Note: the PDK is modified. The flow below ran on IHP SG13G2 with a modified .lib file, in which the cells' delays, pin capacitances and power were randomly rescaled. The results are therefore not those of the original IHP SG13G2. The other PDK files (.lef, .gds, wire RC) are unchanged.

<file path="src/rtl/mul_share_ctrl.sv">
// Round-robin sequencer sharing one 16x16 multiplier datapath between two requesters.
// Operands are held on mul_* for MUL_LAT cycles, then the product is returned with id, tag and flags.
module mul_share_ctrl #(
    parameter int MUL_LAT = 1,
    parameter int TAG_W   = 4
) (
    input  logic             clk,
    input  logic             rst_n,
    input  logic             req0_valid,
    output logic             req0_ready,
    input  logic [15:0]      req0_a,
    input  logic [15:0]      req0_b,
    input  logic             req0_signed,
    input  logic [TAG_W-1:0] req0_tag,
    input  logic             req1_valid,
    output logic             req1_ready,
    input  logic [15:0]      req1_a,
    input  logic [15:0]      req1_b,
    input  logic             req1_signed,
    input  logic [TAG_W-1:0] req1_tag,
    output logic [15:0]      mul_a,
    output logic [15:0]      mul_b,
    output logic             mul_signed,
    input  logic [31:0]      mul_product,
    output logic             rsp_valid,
    input  logic             rsp_ready,
    output logic             rsp_id,
    output logic [TAG_W-1:0] rsp_tag,
    output logic [31:0]      rsp_product,
    output logic             rsp_zero,
    output logic             rsp_neg
);

    typedef enum logic [1:0] {ST_IDLE, ST_WAIT, ST_RESP} state_t;

    localparam logic [3:0] LAT_INIT = 4'(MUL_LAT);

    state_t             state_q, state_d;
    logic               last_grant_q, last_grant_d;
    logic [3:0]         cnt_q, cnt_d;
    logic [15:0]        mul_a_q, mul_a_d;
    logic [15:0]        mul_b_q, mul_b_d;
    logic               mul_signed_q, mul_signed_d;
    logic               id_q, id_d;
    logic [TAG_W-1:0]   tag_q, tag_d;
    logic [31:0]        product_q, product_d;
    logic               zero_q, zero_d;
    logic               neg_q, neg_d;

    logic               grant_id;
    logic               accept;

    // With both requesters pending, the one that did not win last time goes next.
    always_comb begin
        grant_id   = (req0_valid & req1_valid) ? ~last_grant_q : req1_valid;
        req0_ready = rst_n & (state_q == ST_IDLE) & req0_valid & ~grant_id;
        req1_ready = rst_n & (state_q == ST_IDLE) & req1_valid & grant_id;
        accept     = req0_ready | req1_ready;
    end

    always_comb begin
        state_d      = state_q;
        last_grant_d = last_grant_q;
        cnt_d        = cnt_q;
        mul_a_d      = mul_a_q;
        mul_b_d      = mul_b_q;
        mul_signed_d = mul_signed_q;
        id_d         = id_q;
        tag_d        = tag_q;
        product_d    = product_q;
        zero_d       = zero_q;
        neg_d        = neg_q;
        case (state_q)
            ST_IDLE: begin
                if (accept) begin
                    mul_a_d      = grant_id ? req1_a      : req0_a;
                    mul_b_d      = grant_id ? req1_b      : req0_b;
                    mul_signed_d = grant_id ? req1_signed : req0_signed;
                    tag_d        = grant_id ? req1_tag    : req0_tag;
                    id_d         = grant_id;
                    last_grant_d = grant_id;
                    cnt_d        = LAT_INIT;
                    state_d      = ST_WAIT;
                end
            end
            ST_WAIT: begin
                cnt_d = cnt_q - 4'd1;
                // Last count: the datapath output has settled for the held operands.
                if (cnt_q == 4'd1) begin
                    product_d = mul_product;
                    zero_d    = (mul_product == 32'd0);
                    neg_d     = mul_signed_q & mul_product[31];
                    state_d   = ST_RESP;
                end
            end
            ST_RESP: begin
                if (rsp_ready) begin
                    state_d = ST_IDLE;
                end
            end
            default: state_d = ST_IDLE;
        endcase
    end

    always_ff @(posedge clk) begin
        if (!rst_n) begin
            state_q      <= ST_IDLE;
            last_grant_q <= 1'b1;
            cnt_q        <= 4'd0;
            mul_a_q      <= 16'd0;
            mul_b_q      <= 16'd0;
            mul_signed_q <= 1'b0;
            id_q         <= 1'b0;
            tag_q        <= '0;
            product_q    <= 32'd0;
            zero_q       <= 1'b0;
            neg_q        <= 1'b0;
        end else begin
            state_q      <= state_d;
            last_grant_q <= last_grant_d;
            cnt_q        <= cnt_d;
            mul_a_q      <= mul_a_d;
            mul_b_q      <= mul_b_d;
            mul_signed_q <= mul_signed_d;
            id_q         <= id_d;
            tag_q        <= tag_d;
            product_q    <= product_d;
            zero_q       <= zero_d;
            neg_q        <= neg_d;
        end
    end

    assign mul_a       = mul_a_q;
    assign mul_b       = mul_b_q;
    assign mul_signed  = mul_signed_q;
    assign rsp_valid   = (state_q == ST_RESP);
    assign rsp_id      = id_q;
    assign rsp_tag     = tag_q;
    assign rsp_product = product_q;
    assign rsp_zero    = zero_q;
    assign rsp_neg     = neg_q;

endmodule

</file>
<file path="config.mk">
export PLATFORM = ihp-sg13g2
export DESIGN_NAME = mul_share_ctrl
export DESIGN_NICKNAME = d
export VERILOG_FILES = /design/src/rtl/mul_share_ctrl.sv
export SDC_FILE = /design/constraint.sdc
export NUM_CORES = 1
export LEC_CHECK = 0
export ABC_AREA = 1
export BUFFER_PORTS_ARGS = -buffer_cell sg13g2_buf_2
export CAP_MARGIN = 20
export CORE_AREA = 20 20 200 203
export DETAILED_ROUTE_END_ITERATION = 12
export DIE_AREA = 0 0 220 223
export HOLD_SLACK_MARGIN = 0.08
export LIB_FILES = /design/modified/sg13g2_stdcell_typ_1p20V_25C.lib
export PLACE_DENSITY_LB_ADDON = 0.12
export SYNTH_ARGS = -nofsm -noshare
export SYNTH_HDL_FRONTEND = slang
export SYNTH_SLANG_ARGS = --single-unit
export TNS_END_PERCENT = 10
</file>
<file path="constraint.sdc">
create_clock -name clk -period 1.5 [get_ports clk]
set_input_delay 0.15 -clock clk [delete_from_list [all_inputs] [get_ports clk]]
set_output_delay 0.15 -clock clk [all_outputs]
set_load 0.01 [all_outputs]
</file>
<file path="ihp-sg13g2_excerpts/config.mk">
# From ihp-sg13g2/config.mk (excerpt)
# The design's config.mk overrides what is set with ?=.
export DONT_USE_CELLS += \
sg13g2_lgcp_1 \
sg13g2_sighold \
sg13g2_slgcp_1 \
sg13g2_dfrbp_2
export CORE_MARGIN ?= 17.5
export PLACE_DENSITY ?= 0.65
export MIN_ROUTING_LAYER    ?= Metal2
export MAX_ROUTING_LAYER    ?= Metal5
</file>
<file path="ihp-sg13g2_excerpts/tech.lef">
# From ihp-sg13g2/lef/sg13g2_tech.lef (excerpt)
LAYER Metal2
  TYPE ROUTING ;
  DIRECTION VERTICAL ;
  PITCH 0.48 ;
  WIDTH 0.20 ;
END Metal2
LAYER Metal3
  TYPE ROUTING ;
  DIRECTION HORIZONTAL ;
  PITCH 0.42 ;
  WIDTH 0.20 ;
END Metal3
LAYER Metal4
  TYPE ROUTING ;
  DIRECTION VERTICAL ;
  PITCH 0.48 ;
  WIDTH 0.20 ;
END Metal4
LAYER Metal5
  TYPE ROUTING ;
  DIRECTION HORIZONTAL ;
  PITCH 0.42 ;
  WIDTH 0.20 ;
END Metal5
# From ihp-sg13g2/lef/sg13g2_stdcell.lef (excerpt)
SITE CoreSite
  CLASS CORE ;
  SIZE 0.48 BY 3.78 ;
END CoreSite
</file>
<file path="ihp-sg13g2_excerpts/setRC.tcl">
# From ihp-sg13g2/setRC.tcl (excerpt)
# kohm/um and pF/um, for estimates until the routed wires are extracted.
set_layer_rc -layer Metal2 -resistance 2.53519E-03 -capacitance 1.69121E-04
set_layer_rc -layer Metal3 -resistance 1.54329E-03 -capacitance 1.82832E-04
set_layer_rc -layer Metal4 -resistance 6.31424E-04 -capacitance 1.66454E-04
set_layer_rc -layer Metal5 -resistance 6.84051E-04 -capacitance 8.57431E-05
set_wire_rc -signal -resistance 2.07259E-03 -capacitance 1.73072E-04
set_wire_rc -clock -resistance 2.48603E-03 -capacitance 1.44812E-04
</file>
<file path="ihp-sg13g2_excerpts/modified/cells.lib">
/* Modified .lib (not the original IHP SG13G2 values) */
/* An excerpt, not the whole library; the values are the modified ones that the flow read. It holds,
   for a selection of cell families, the type with the most total area after synthesis. It also
   covers part of the worst setup path after synthesis. Delay tables are given for some arcs of that
   path, cut to the rows and columns near its slews and loads. Further tables are examples, with
   their first few index points only. Other cells, attributes and tables are omitted. */
/* /design/modified/sg13g2_stdcell_typ_1p20V_25C.lib (modified) */
library (sg13g2_stdcell_typ_1p20V_25C) {
  delay_model : table_lookup;
  capacitive_load_unit (1,pf);
  leakage_power_unit : "1pW";
  time_unit : "1ns";
  voltage_unit : "1V";
  input_threshold_pct_fall : 50;
  input_threshold_pct_rise : 50;
  nom_voltage : 1.2;
  output_threshold_pct_fall : 50;
  output_threshold_pct_rise : 50;
  slew_lower_threshold_pct_fall : 20;
  slew_lower_threshold_pct_rise : 20;
  slew_upper_threshold_pct_fall : 80;
  slew_upper_threshold_pct_rise : 80;
  power_lut_template (POWER_7x7ds1) {
    variable_1 : input_transition_time;
    variable_2 : total_output_net_capacitance;
  }
  lu_table_template (TIMING_DELAY_7x7ds1) {
    variable_1 : input_net_transition;
    variable_2 : total_output_net_capacitance;
  }
  power_lut_template (passive_POWER_7x1ds1) {
    variable_1 : input_transition_time;
  }
  cell (sg13g2_a21oi_1) {
    area : 9.072;
    cell_leakage_power : 96.1607;
    pin (Y) {
      direction : "output";
      function : "!((A1*A2)+B1)";
      max_capacitance : 0.3;
      timing () {
        related_pin : "A1";
        timing_sense : negative_unate;
        timing_type : combinational;
        cell_rise (TIMING_DELAY_7x7ds1) {
          index_1 ("0.0186, 0.0966, 0.174");
          index_2 ("0.001, 0.0234");
          values ( \
            "0.0745872, 0.284138", \
            "0.11551, 0.335748", \
            "0.137911, 0.379139" \
          );
        }
      }
    }
    pin (A1) {
      direction : "input";
      capacitance : 0.00289336;
    }
    pin (A2) {
      direction : "input";
      capacitance : 0.00292751;
    }
    pin (B1) {
      direction : "input";
      capacitance : 0.00276316;
    }
  }
  cell (sg13g2_buf_8) {
    area : 23.5872;
    cell_leakage_power : 872.789;
    pin (X) {
      direction : "output";
      function : "A";
      max_capacitance : 2.4;
      timing () {
        related_pin : "A";
        timing_sense : positive_unate;
        timing_type : combinational;
        cell_fall (TIMING_DELAY_7x7ds1) {
          index_1 ("0.0186, 0.0966");
          index_2 ("0.001, 0.1872");
          values ( \
            "0.0933004, 0.190304", \
            "0.148293, 0.247087" \
          );
        }
      }
    }
    pin (A) {
      direction : "input";
      capacitance : 0.00959367;
    }
  }
  cell (sg13g2_dfrbpq_1) {
    area : 48.9888;
    cell_leakage_power : 689.197;
    pin (Q) {
      direction : "output";
      function : "IQ";
      max_capacitance : 0.3;
      timing () {
        related_pin : "CLK";
        timing_sense : non_unate;
        timing_type : rising_edge;
        cell_fall (TIMING_DELAY_7x7ds1) {
          index_1 ("0.0186, 0.0966, 0.174");
          index_2 ("0.001, 0.0234");
          values ( \
            "0.202113, 0.273945", \
            "0.251381, 0.323377", \
            "0.284502, 0.35646" \
          );
        }
      }
    }
    pin (CLK) {
      direction : "input";
      capacitance : 0.0026312;
      internal_power () {
        rise_power (passive_POWER_7x1ds1) {
          index_1 ("0.0186, 0.0966");
          values ( \
            "0.0108259, 0.0104473" \
          );
        }
      }
    }
    pin (D) {
      direction : "input";
      capacitance : 0.00134864;
    }
    pin (RESET_B) {
      direction : "input";
      capacitance : 0.00483233;
    }
    ff (IQ,IQN) {
      clear : "RESET_B'";
      clocked_on : "CLK";
      next_state : "D";
    }
  }
  cell (sg13g2_inv_1) {
    area : 5.4432;
    cell_leakage_power : 56.7029;
    pin (Y) {
      direction : "output";
      function : "!(A)";
      max_capacitance : 0.3;
    }
    pin (A) {
      direction : "input";
      capacitance : 0.00263805;
    }
  }
  cell (sg13g2_inv_2) {
    area : 7.2576;
    pin (Y) {
      direction : "output";
      function : "!(A)";
      max_capacitance : 0.6;
      timing () {
        related_pin : "A";
        timing_sense : negative_unate;
        timing_type : combinational;
        cell_fall (TIMING_DELAY_7x7ds1) {
          index_1 ("0.0186, 0.0966, 0.174");
          index_2 ("0.001, 0.0468");
          values ( \
            "0.0178219, 0.0738169", \
            "0.0352446, 0.120766", \
            "0.0442511, 0.155726" \
          );
        }
      }
    }
    pin (A) {
      direction : "input";
      capacitance : 0.00522089;
    }
  }
  cell (sg13g2_mux2_1) {
    area : 18.144;
    cell_leakage_power : 302.997;
    pin (X) {
      direction : "output";
      function : "(!S*A0)+(S*A1)";
      max_capacitance : 0.3;
      timing () {
        related_pin : "A0";
        timing_sense : positive_unate;
        timing_type : combinational;
        cell_rise (TIMING_DELAY_7x7ds1) {
          index_1 ("0.0186, 0.0966, 0.174");
          index_2 ("0.001, 0.0234, 0.039");
          values ( \
            "0.0956479, 0.181146, 0.234887", \
            "0.138643, 0.224544, 0.278402", \
            "0.167901, 0.254883, 0.308914" \
          );
        }
      }
      internal_power () {
        related_pin : "S";
        rise_power (POWER_7x7ds1) {
          index_1 ("0.0186, 0.0966, 0.174");
          index_2 ("0.001, 0.0234, 0.039");
          values ( \
            "0.00771525, 0.00803876, 0.00806214", \
            "0.00763762, 0.00794472, 0.00799436", \
            "0.0076111, 0.00785802, 0.00791038" \
          );
        }
      }
    }
    pin (A0) {
      direction : "input";
      capacitance : 0.00225225;
    }
    pin (A1) {
      direction : "input";
      capacitance : 0.00233653;
    }
    pin (S) {
      direction : "input";
      capacitance : 0.00409075;
    }
  }
  cell (sg13g2_nand2_1) {
    area : 7.2576;
    cell_leakage_power : 122.681;
    pin (Y) {
      direction : "output";
      function : "!(A*B)";
      max_capacitance : 0.3;
    }
    pin (A) {
      direction : "input";
      capacitance : 0.00251076;
    }
    pin (B) {
      direction : "input";
      capacitance : 0.00259096;
    }
  }
  cell (sg13g2_nand3_1) {
    area : 9.072;
    pin (Y) {
      direction : "output";
      function : "!(A*B*C)";
      max_capacitance : 0.3;
      timing () {
        related_pin : "A";
        timing_sense : negative_unate;
        timing_type : combinational;
        cell_fall (TIMING_DELAY_7x7ds1) {
          index_1 ("0.0186, 0.0966");
          index_2 ("0.001, 0.0234, 0.039");
          values ( \
            "0.0579871, 0.237921, 0.360764", \
            "0.0916352, 0.286547, 0.41009" \
          );
        }
      }
    }
    pin (A) {
      direction : "input";
      capacitance : 0.0025054;
    }
    pin (B) {
      direction : "input";
      capacitance : 0.00261826;
    }
    pin (C) {
      direction : "input";
      capacitance : 0.00259188;
    }
  }
  cell (sg13g2_nor2_1) {
    area : 7.2576;
    cell_leakage_power : 131.848;
    pin (Y) {
      direction : "output";
      function : "!(A+B)";
      max_capacitance : 0.3;
      internal_power () {
        related_pin : "B";
        rise_power (POWER_7x7ds1) {
          index_1 ("0.0186, 0.0966, 0.174");
          index_2 ("0.001, 0.0234, 0.039");
          values ( \
            "0.00128822, 0.00152917, 0.00153061", \
            "0.00124011, 0.00138309, 0.00140357", \
            "0.00132898, 0.00137033, 0.00138131" \
          );
        }
      }
    }
    pin (A) {
      direction : "input";
      capacitance : 0.00325353;
    }
    pin (B) {
      direction : "input";
      capacitance : 0.00312339;
    }
  }
  cell (sg13g2_nor3_1) {
    area : 9.072;
    pin (Y) {
      direction : "output";
      function : "!(A+B+C)";
      max_capacitance : 0.3;
      timing () {
        related_pin : "C";
        timing_sense : negative_unate;
        timing_type : combinational;
        cell_fall (TIMING_DELAY_7x7ds1) {
          index_1 ("0.0186, 0.0966");
          index_2 ("0.001, 0.0234, 0.039");
          values ( \
            "0.0291142, 0.0894345, 0.129945", \
            "0.0578565, 0.14572, 0.189926" \
          );
        }
      }
    }
    pin (A) {
      direction : "input";
      capacitance : 0.00322175;
    }
    pin (B) {
      direction : "input";
      capacitance : 0.00323382;
    }
    pin (C) {
      direction : "input";
      capacitance : 0.00310167;
    }
  }
  cell (sg13g2_o21ai_1) {
    area : 9.072;
    cell_leakage_power : 129.173;
    pin (Y) {
      direction : "output";
      function : "!((A1+A2)*B1)";
      max_capacitance : 0.3;
      timing () {
        related_pin : "A1";
        timing_sense : negative_unate;
        timing_type : combinational;
        cell_rise (TIMING_DELAY_7x7ds1) {
          index_1 ("0.0186, 0.0966");
          index_2 ("0.001, 0.0234");
          values ( \
            "0.0995938, 0.333204", \
            "0.142069, 0.381488" \
          );
        }
      }
    }
    pin (A1) {
      direction : "input";
      capacitance : 0.0034727;
    }
    pin (A2) {
      direction : "input";
      capacitance : 0.00344082;
    }
    pin (B1) {
      direction : "input";
      capacitance : 0.00330592;
    }
  }
  cell (sg13g2_tiehi) {
    area : 7.2576;
    cell_leakage_power : 99.8737;
    pin (L_HI) {
      direction : "output";
      function : "1";
    }
  }
}
</file>
The following results are with the modified .lib, not the original.
; Cells and area after synthesis, for the excerpt's cell types
[synth_cells_by_type]
columns = cell, n, area_um2
row1 = dfrbpq_1, 79, 3870.1
row2 = mux2_1, 37, 671.3
row3 = nor2_1, 82, 595.1
row4 = nor3_1, 41, 372.0
row5 = a21oi_1, 39, 353.8
row6 = o21ai_1, 31, 281.2
row7 = inv_1, 43, 234.1
row8 = nand2_1, 27, 196.0
row9 = buf_8, 8, 188.7
row10 = nand3_1, 6, 54.4
row11 = inv_2, 1, 7.3
row12 = tiehi, 1, 7.3
row13 = types not in the excerpt (10), 46, 469.9
row14 = total, 441, 7301.1

; Cell delays on the worst setup path before layout
; Ideal clock, no wire load.
[synth_path_start]
path_kind = reg2reg
launch_clk_at_ns = 0.0000
[synth_arcs]
columns = cell, arc, edges, input_slew_ns, fanout, load_cap_pF, cell_delay_ns
row1 = dfrbpq_1, CLK -> Q, rise -> fall, 0.0000, 4, 0.0184, 0.2460
row2 = nor2_1, A -> Y, fall -> rise, 0.0842, 2, 0.0052, 0.1072
row3 = nand3_1, A -> Y, rise -> fall, 0.0866, 5, 0.0152, 0.2100
row4 = nand2_2, B -> Y, fall -> rise, 0.2013, 2, 0.0151, 0.1306
row5 = inv_2, A -> Y, rise -> fall, 0.0995, 2, 0.0123, 0.0570
row6 = buf_8, A -> X, fall -> fall, 0.0397, 10, 0.0451, 0.1313
row7 = buf_8, A -> X, fall -> fall, 0.0487, 10, 0.0566, 0.1437
row8 = nor2_1, A -> Y, fall -> rise, 0.0553, 1, 0.0032, 0.0808
row9 = nor3_1, C -> Y, rise -> fall, 0.0606, 1, 0.0014, 0.0458
[synth_capture]
t_arrival_ns = 1.1524
t_required_ns = 1.3241
slack_ns = 0.1717

The following results are with the modified .lib, not the original.
==> flow_metrics.env <==
export IMPL_max_cap_violations=0
export IMPL_cts_sinks=79
export IMPL_fin_crit_ps=1578
export IMPL_slew_violations=0
export IMPL_taps=0
export IMPL_placed_cells=734
export IMPL_syn_inst=441
export IMPL_leakagePower_nw=2133
export IMPL_tightest_slew_ps=315.3
export IMPL_clkTransAtPathRegs_ps=50
export IMPL_worst_path_stages=6
export IMPL_violations="fanout limit, setup timing"
export IMPL_io_buffers=185
export IMPL_start_util_pct=22.89
export IMPL_finalCritPeriodShare_pct=105.2
export IMPL_p_int_mw=4.633
export IMPL_rsz0062_at_grt="true"
export IMPL_clk_path_buf_depth=2
export IMPL_finalInstanceArea_sq_um=12940
export IMPL_nets=987
export IMPL_drt_total_wl_um=21250
export IMPL_ff2ff_path_depth=11
export IMPL_rows=47
export IMPL_grt_max_degree=17
export IMPL_regArea_sq_um=3876
export IMPL_worst_slack_ps=-77.85
export IMPL_min_path_cells=4
export IMPL_dr_pass1_iters=4
export IMPL_cts_made_buffers=17
export IMPL_cts_tree="built"
export IMPL_n_fill_cell=1983
export IMPL_viasPerCell=4.625
export IMPL_setup_viol=2
export IMPL_switchingPower_mw=1.247
export IMPL_routedWlPerCell_um=24.29
export IMPL_synth_area_leader_cell="dfrbpq_1"
export IMPL_cpMaxStageDelayCell="dfrbpq_2"
export IMPL_path_buf_inv=4
export IMPL_yosys_top_cells_area="dfrbpq_1 (53%), mux2_1 (9.2%), nor2_1 (8.2%), nor3_1 (5.1%), a21oi_1 (4.8%)"
export IMPL_cpPeakStageDelay_ps=260
export IMPL_finalNonFillerCells=875
export IMPL_grt_pass1_vias=4669
export IMPL_worst_ep_arrival_time_ps=1430
export IMPL_syn_area_sq_um=7301
export IMPL_pwr_share_seq_pct=52.3
export IMPL_synth_top_area_share_pct=53.01
export IMPL_globalplace_congestion=0.5864
export IMPL_grt_overflow=0
export IMPL_cp_top_family="buffers and inverters"
export IMPL_clk_insertion_delay_late_ps=490
export IMPL_yosys_warnings=1
export IMPL_drive_above_1_share_pct=34.63
export IMPL_ys_seq_area_share_pct=53.01
export IMPL_path_class="register to output pin"
export IMPL_ys_ff_latch=79
export IMPL_cellPowerDensity_nw_per_um2=454.6
export IMPL_run_status="finished with violations"
export IMPL_p_comb_share_pct=15.8
export IMPL_coreArea_sq_um=31890
export IMPL_cts_root_buf="buf_8"
export IMPL_via_count=4047
export IMPL_critPathLaunchType="register"
export IMPL_avgSynthCellArea_sq_um=16.56
export IMPL_critPathMaxFanout=3
export IMPL_die_h_um=223
export IMPL_ant_nets=0
export IMPL_swShare_pct=21.20
export IMPL_drc=0
export IMPL_die_w_um=220
export IMPL_synth_distinct_cells=22
export IMPL_multi_input_area_sq_um=2965
export IMPL_hp_class="input port to register"
export IMPL_relSlewSlack_pct=87.43
export IMPL_cts_htree_levels=4
export IMPL_grt_pass1_wl_um=31690
export IMPL_worstPathRequired_ps=1350
export IMPL_ir_worst_vdd_uv=3530
export IMPL_drv_fanout=1
export IMPL_fmax_ghz=0.6338
export IMPL_crit_path_end_kind="output pin"
export IMPL_antennaDiodeCount=0
export IMPL_hold_violations=0
export IMPL_drt_iter0_drc=127
export IMPL_antenna_found_initial=0
export IMPL_fin_skew_ps=4.049
export IMPL_crit_chain="buf_1 > nor3_2 > nand2_2 > buf_2 > inv_2 > buf_8"
export IMPL_pin_count=186
export IMPL_dieArea_sq_um=49060
export IMPL_dp_hpwl_um=16260
export IMPL_clock_power_share_pct=31.9
export IMPL_syn_to_final_growth_pct=77.24
export IMPL_grt_total_usage_pct=5.857
export IMPL_postPlaceCellArea_sq_um=9834
Yosys cell counts:
cell,n
a21oi_1,39
buf_1,7
buf_2,10
buf_4,2
buf_8,8
dfrbpq_1,79
inv_1,43
inv_2,1
inv_4,1
mux2_1,37
nand2_1,27
nand2_2,3
nand2b_1,2
nand3_1,6
nand3b_1,1
nor2_1,82
nor2_2,16
nor2b_1,2
nor3_1,41
nor3_2,2
o21ai_1,31
tiehi,1
final timing paths:
kind,start,end,slack (ps)
setup / recovery,state_q[0]$_SDFFE_PN0P_,req1_ready,-80
hold / removal,req0_signed,mul_signed$_SDFFE_PN0P_,100
setup reg to reg,state_q[0]$_SDFFE_PN0P_,cnt_q[1]$_SDFFE_PN0P_,20
hold reg to reg,rsp_product[15]$_SDFFE_PN0P_,rsp_product[15]$_SDFFE_PN0P_,390
worst min-delay path: cells and delay by family:
family,cells,cell delay [ps]
and+or+nand+nor,2,150
muxes,1,160
buffers and inverters,1,90
power groups by stage:
stage / clock network, mW / registers (mW) / logic, mW
2_1_floorplan: 0 / 3.13 / 0.341
3_3_place_gp: 0 / 3.12 / 0.698
3_5_place_dp: 0 / 3.12 / 0.703
4_1_cts: 1.94 / 3.08 / 0.851
5_1_grt: 2.03 / 3.09 / 1.04
6_report: 1.87 / 3.08 / 0.932
final cells by class:
class / instances / share of cell area (%)
Clock buffer: 17 / 5.791
Clock inverter: 1 / 0.04206
Inverter: 45 / 2.005
Multi-Input combinational cell: 289 / 22.91
Sequential cell: 79 / 29.95
Tie cell: 79 / 4.431
Timing Repair Buffer: 365 / 34.87
timing repair:
item,4_1_cts,5_1_grt
endpoints found under the hold margin,72,0
setup buffers,12,9
hold buffers,106,0
endpoints found under the setup margin,20,74
pin swaps,4,31
gates resized for setup,14,59
layer usage:
layer	track usage, %	routed length (um)	part of all wire (%)
Metal4	0	22	0.10
Metal2	13.66	10720	50
Metal5	0	0	0
Metal3	10.15	10510	49
flip-flops by register name (all words and copies together) (netlist names):
signal	cells
last_grant_q	1
rsp_neg	1
state_q	2
rsp_id	1
rsp_product	32
rsp_tag	4
mul_b	16
mul_signed	1
mul_a	16
rsp_zero	1
cnt_q	4
layout by cell type (no fill, tap or decap), types with 32 or more instances in the layout:
cell type | netlist | layout
a21oi_1 | 39 | 39
nor2_1 | 82 | 63
inv_1 | 43 | 42
nor2_2 | 16 | 35
dlygate4sd3_1 | 0 | 106
mux2_1 | 37 | 37
dfrbpq_1 | 79 | 76
buf_1 | 7 | 34
nor3_1 | 41 | 32
buf_2 | 10 | 198
tiehi | 1 | 79
metrics by stage:
step | worst slack, ps | setup TNS [ps] | utilization [%] | hold slack [ps] | power [mW]
floorplan | 171.7 | 0 | - | 348.9 | 3.475
global placement | -5.749 | -6.900 | 30.83 | 376.9 | 3.813
detailed placement | -41.98 | -273.8 | 30.83 | 380.2 | 3.820
CTS | -52.53 | -127.9 | 39.09 | 80.03 | 5.868
global route | -182.4 | -4670 | 40.57 | 114.3 | 6.159
finish | -77.85 | -109.2 | 40.57 | 97.47 | 5.883
cell families (layout without fill, tap and decap cells):
family          after synthesis  after routing  synth area share (%)
other cells                   1             79               0.09940
compound gates               70             70                 8.698
mux                          37             37                 9.195
buf+inv                      72            428                 8.375
flops                        79             79                 53.01
simple gates                182            182                 20.63
(Power assumes the default switching activity.)
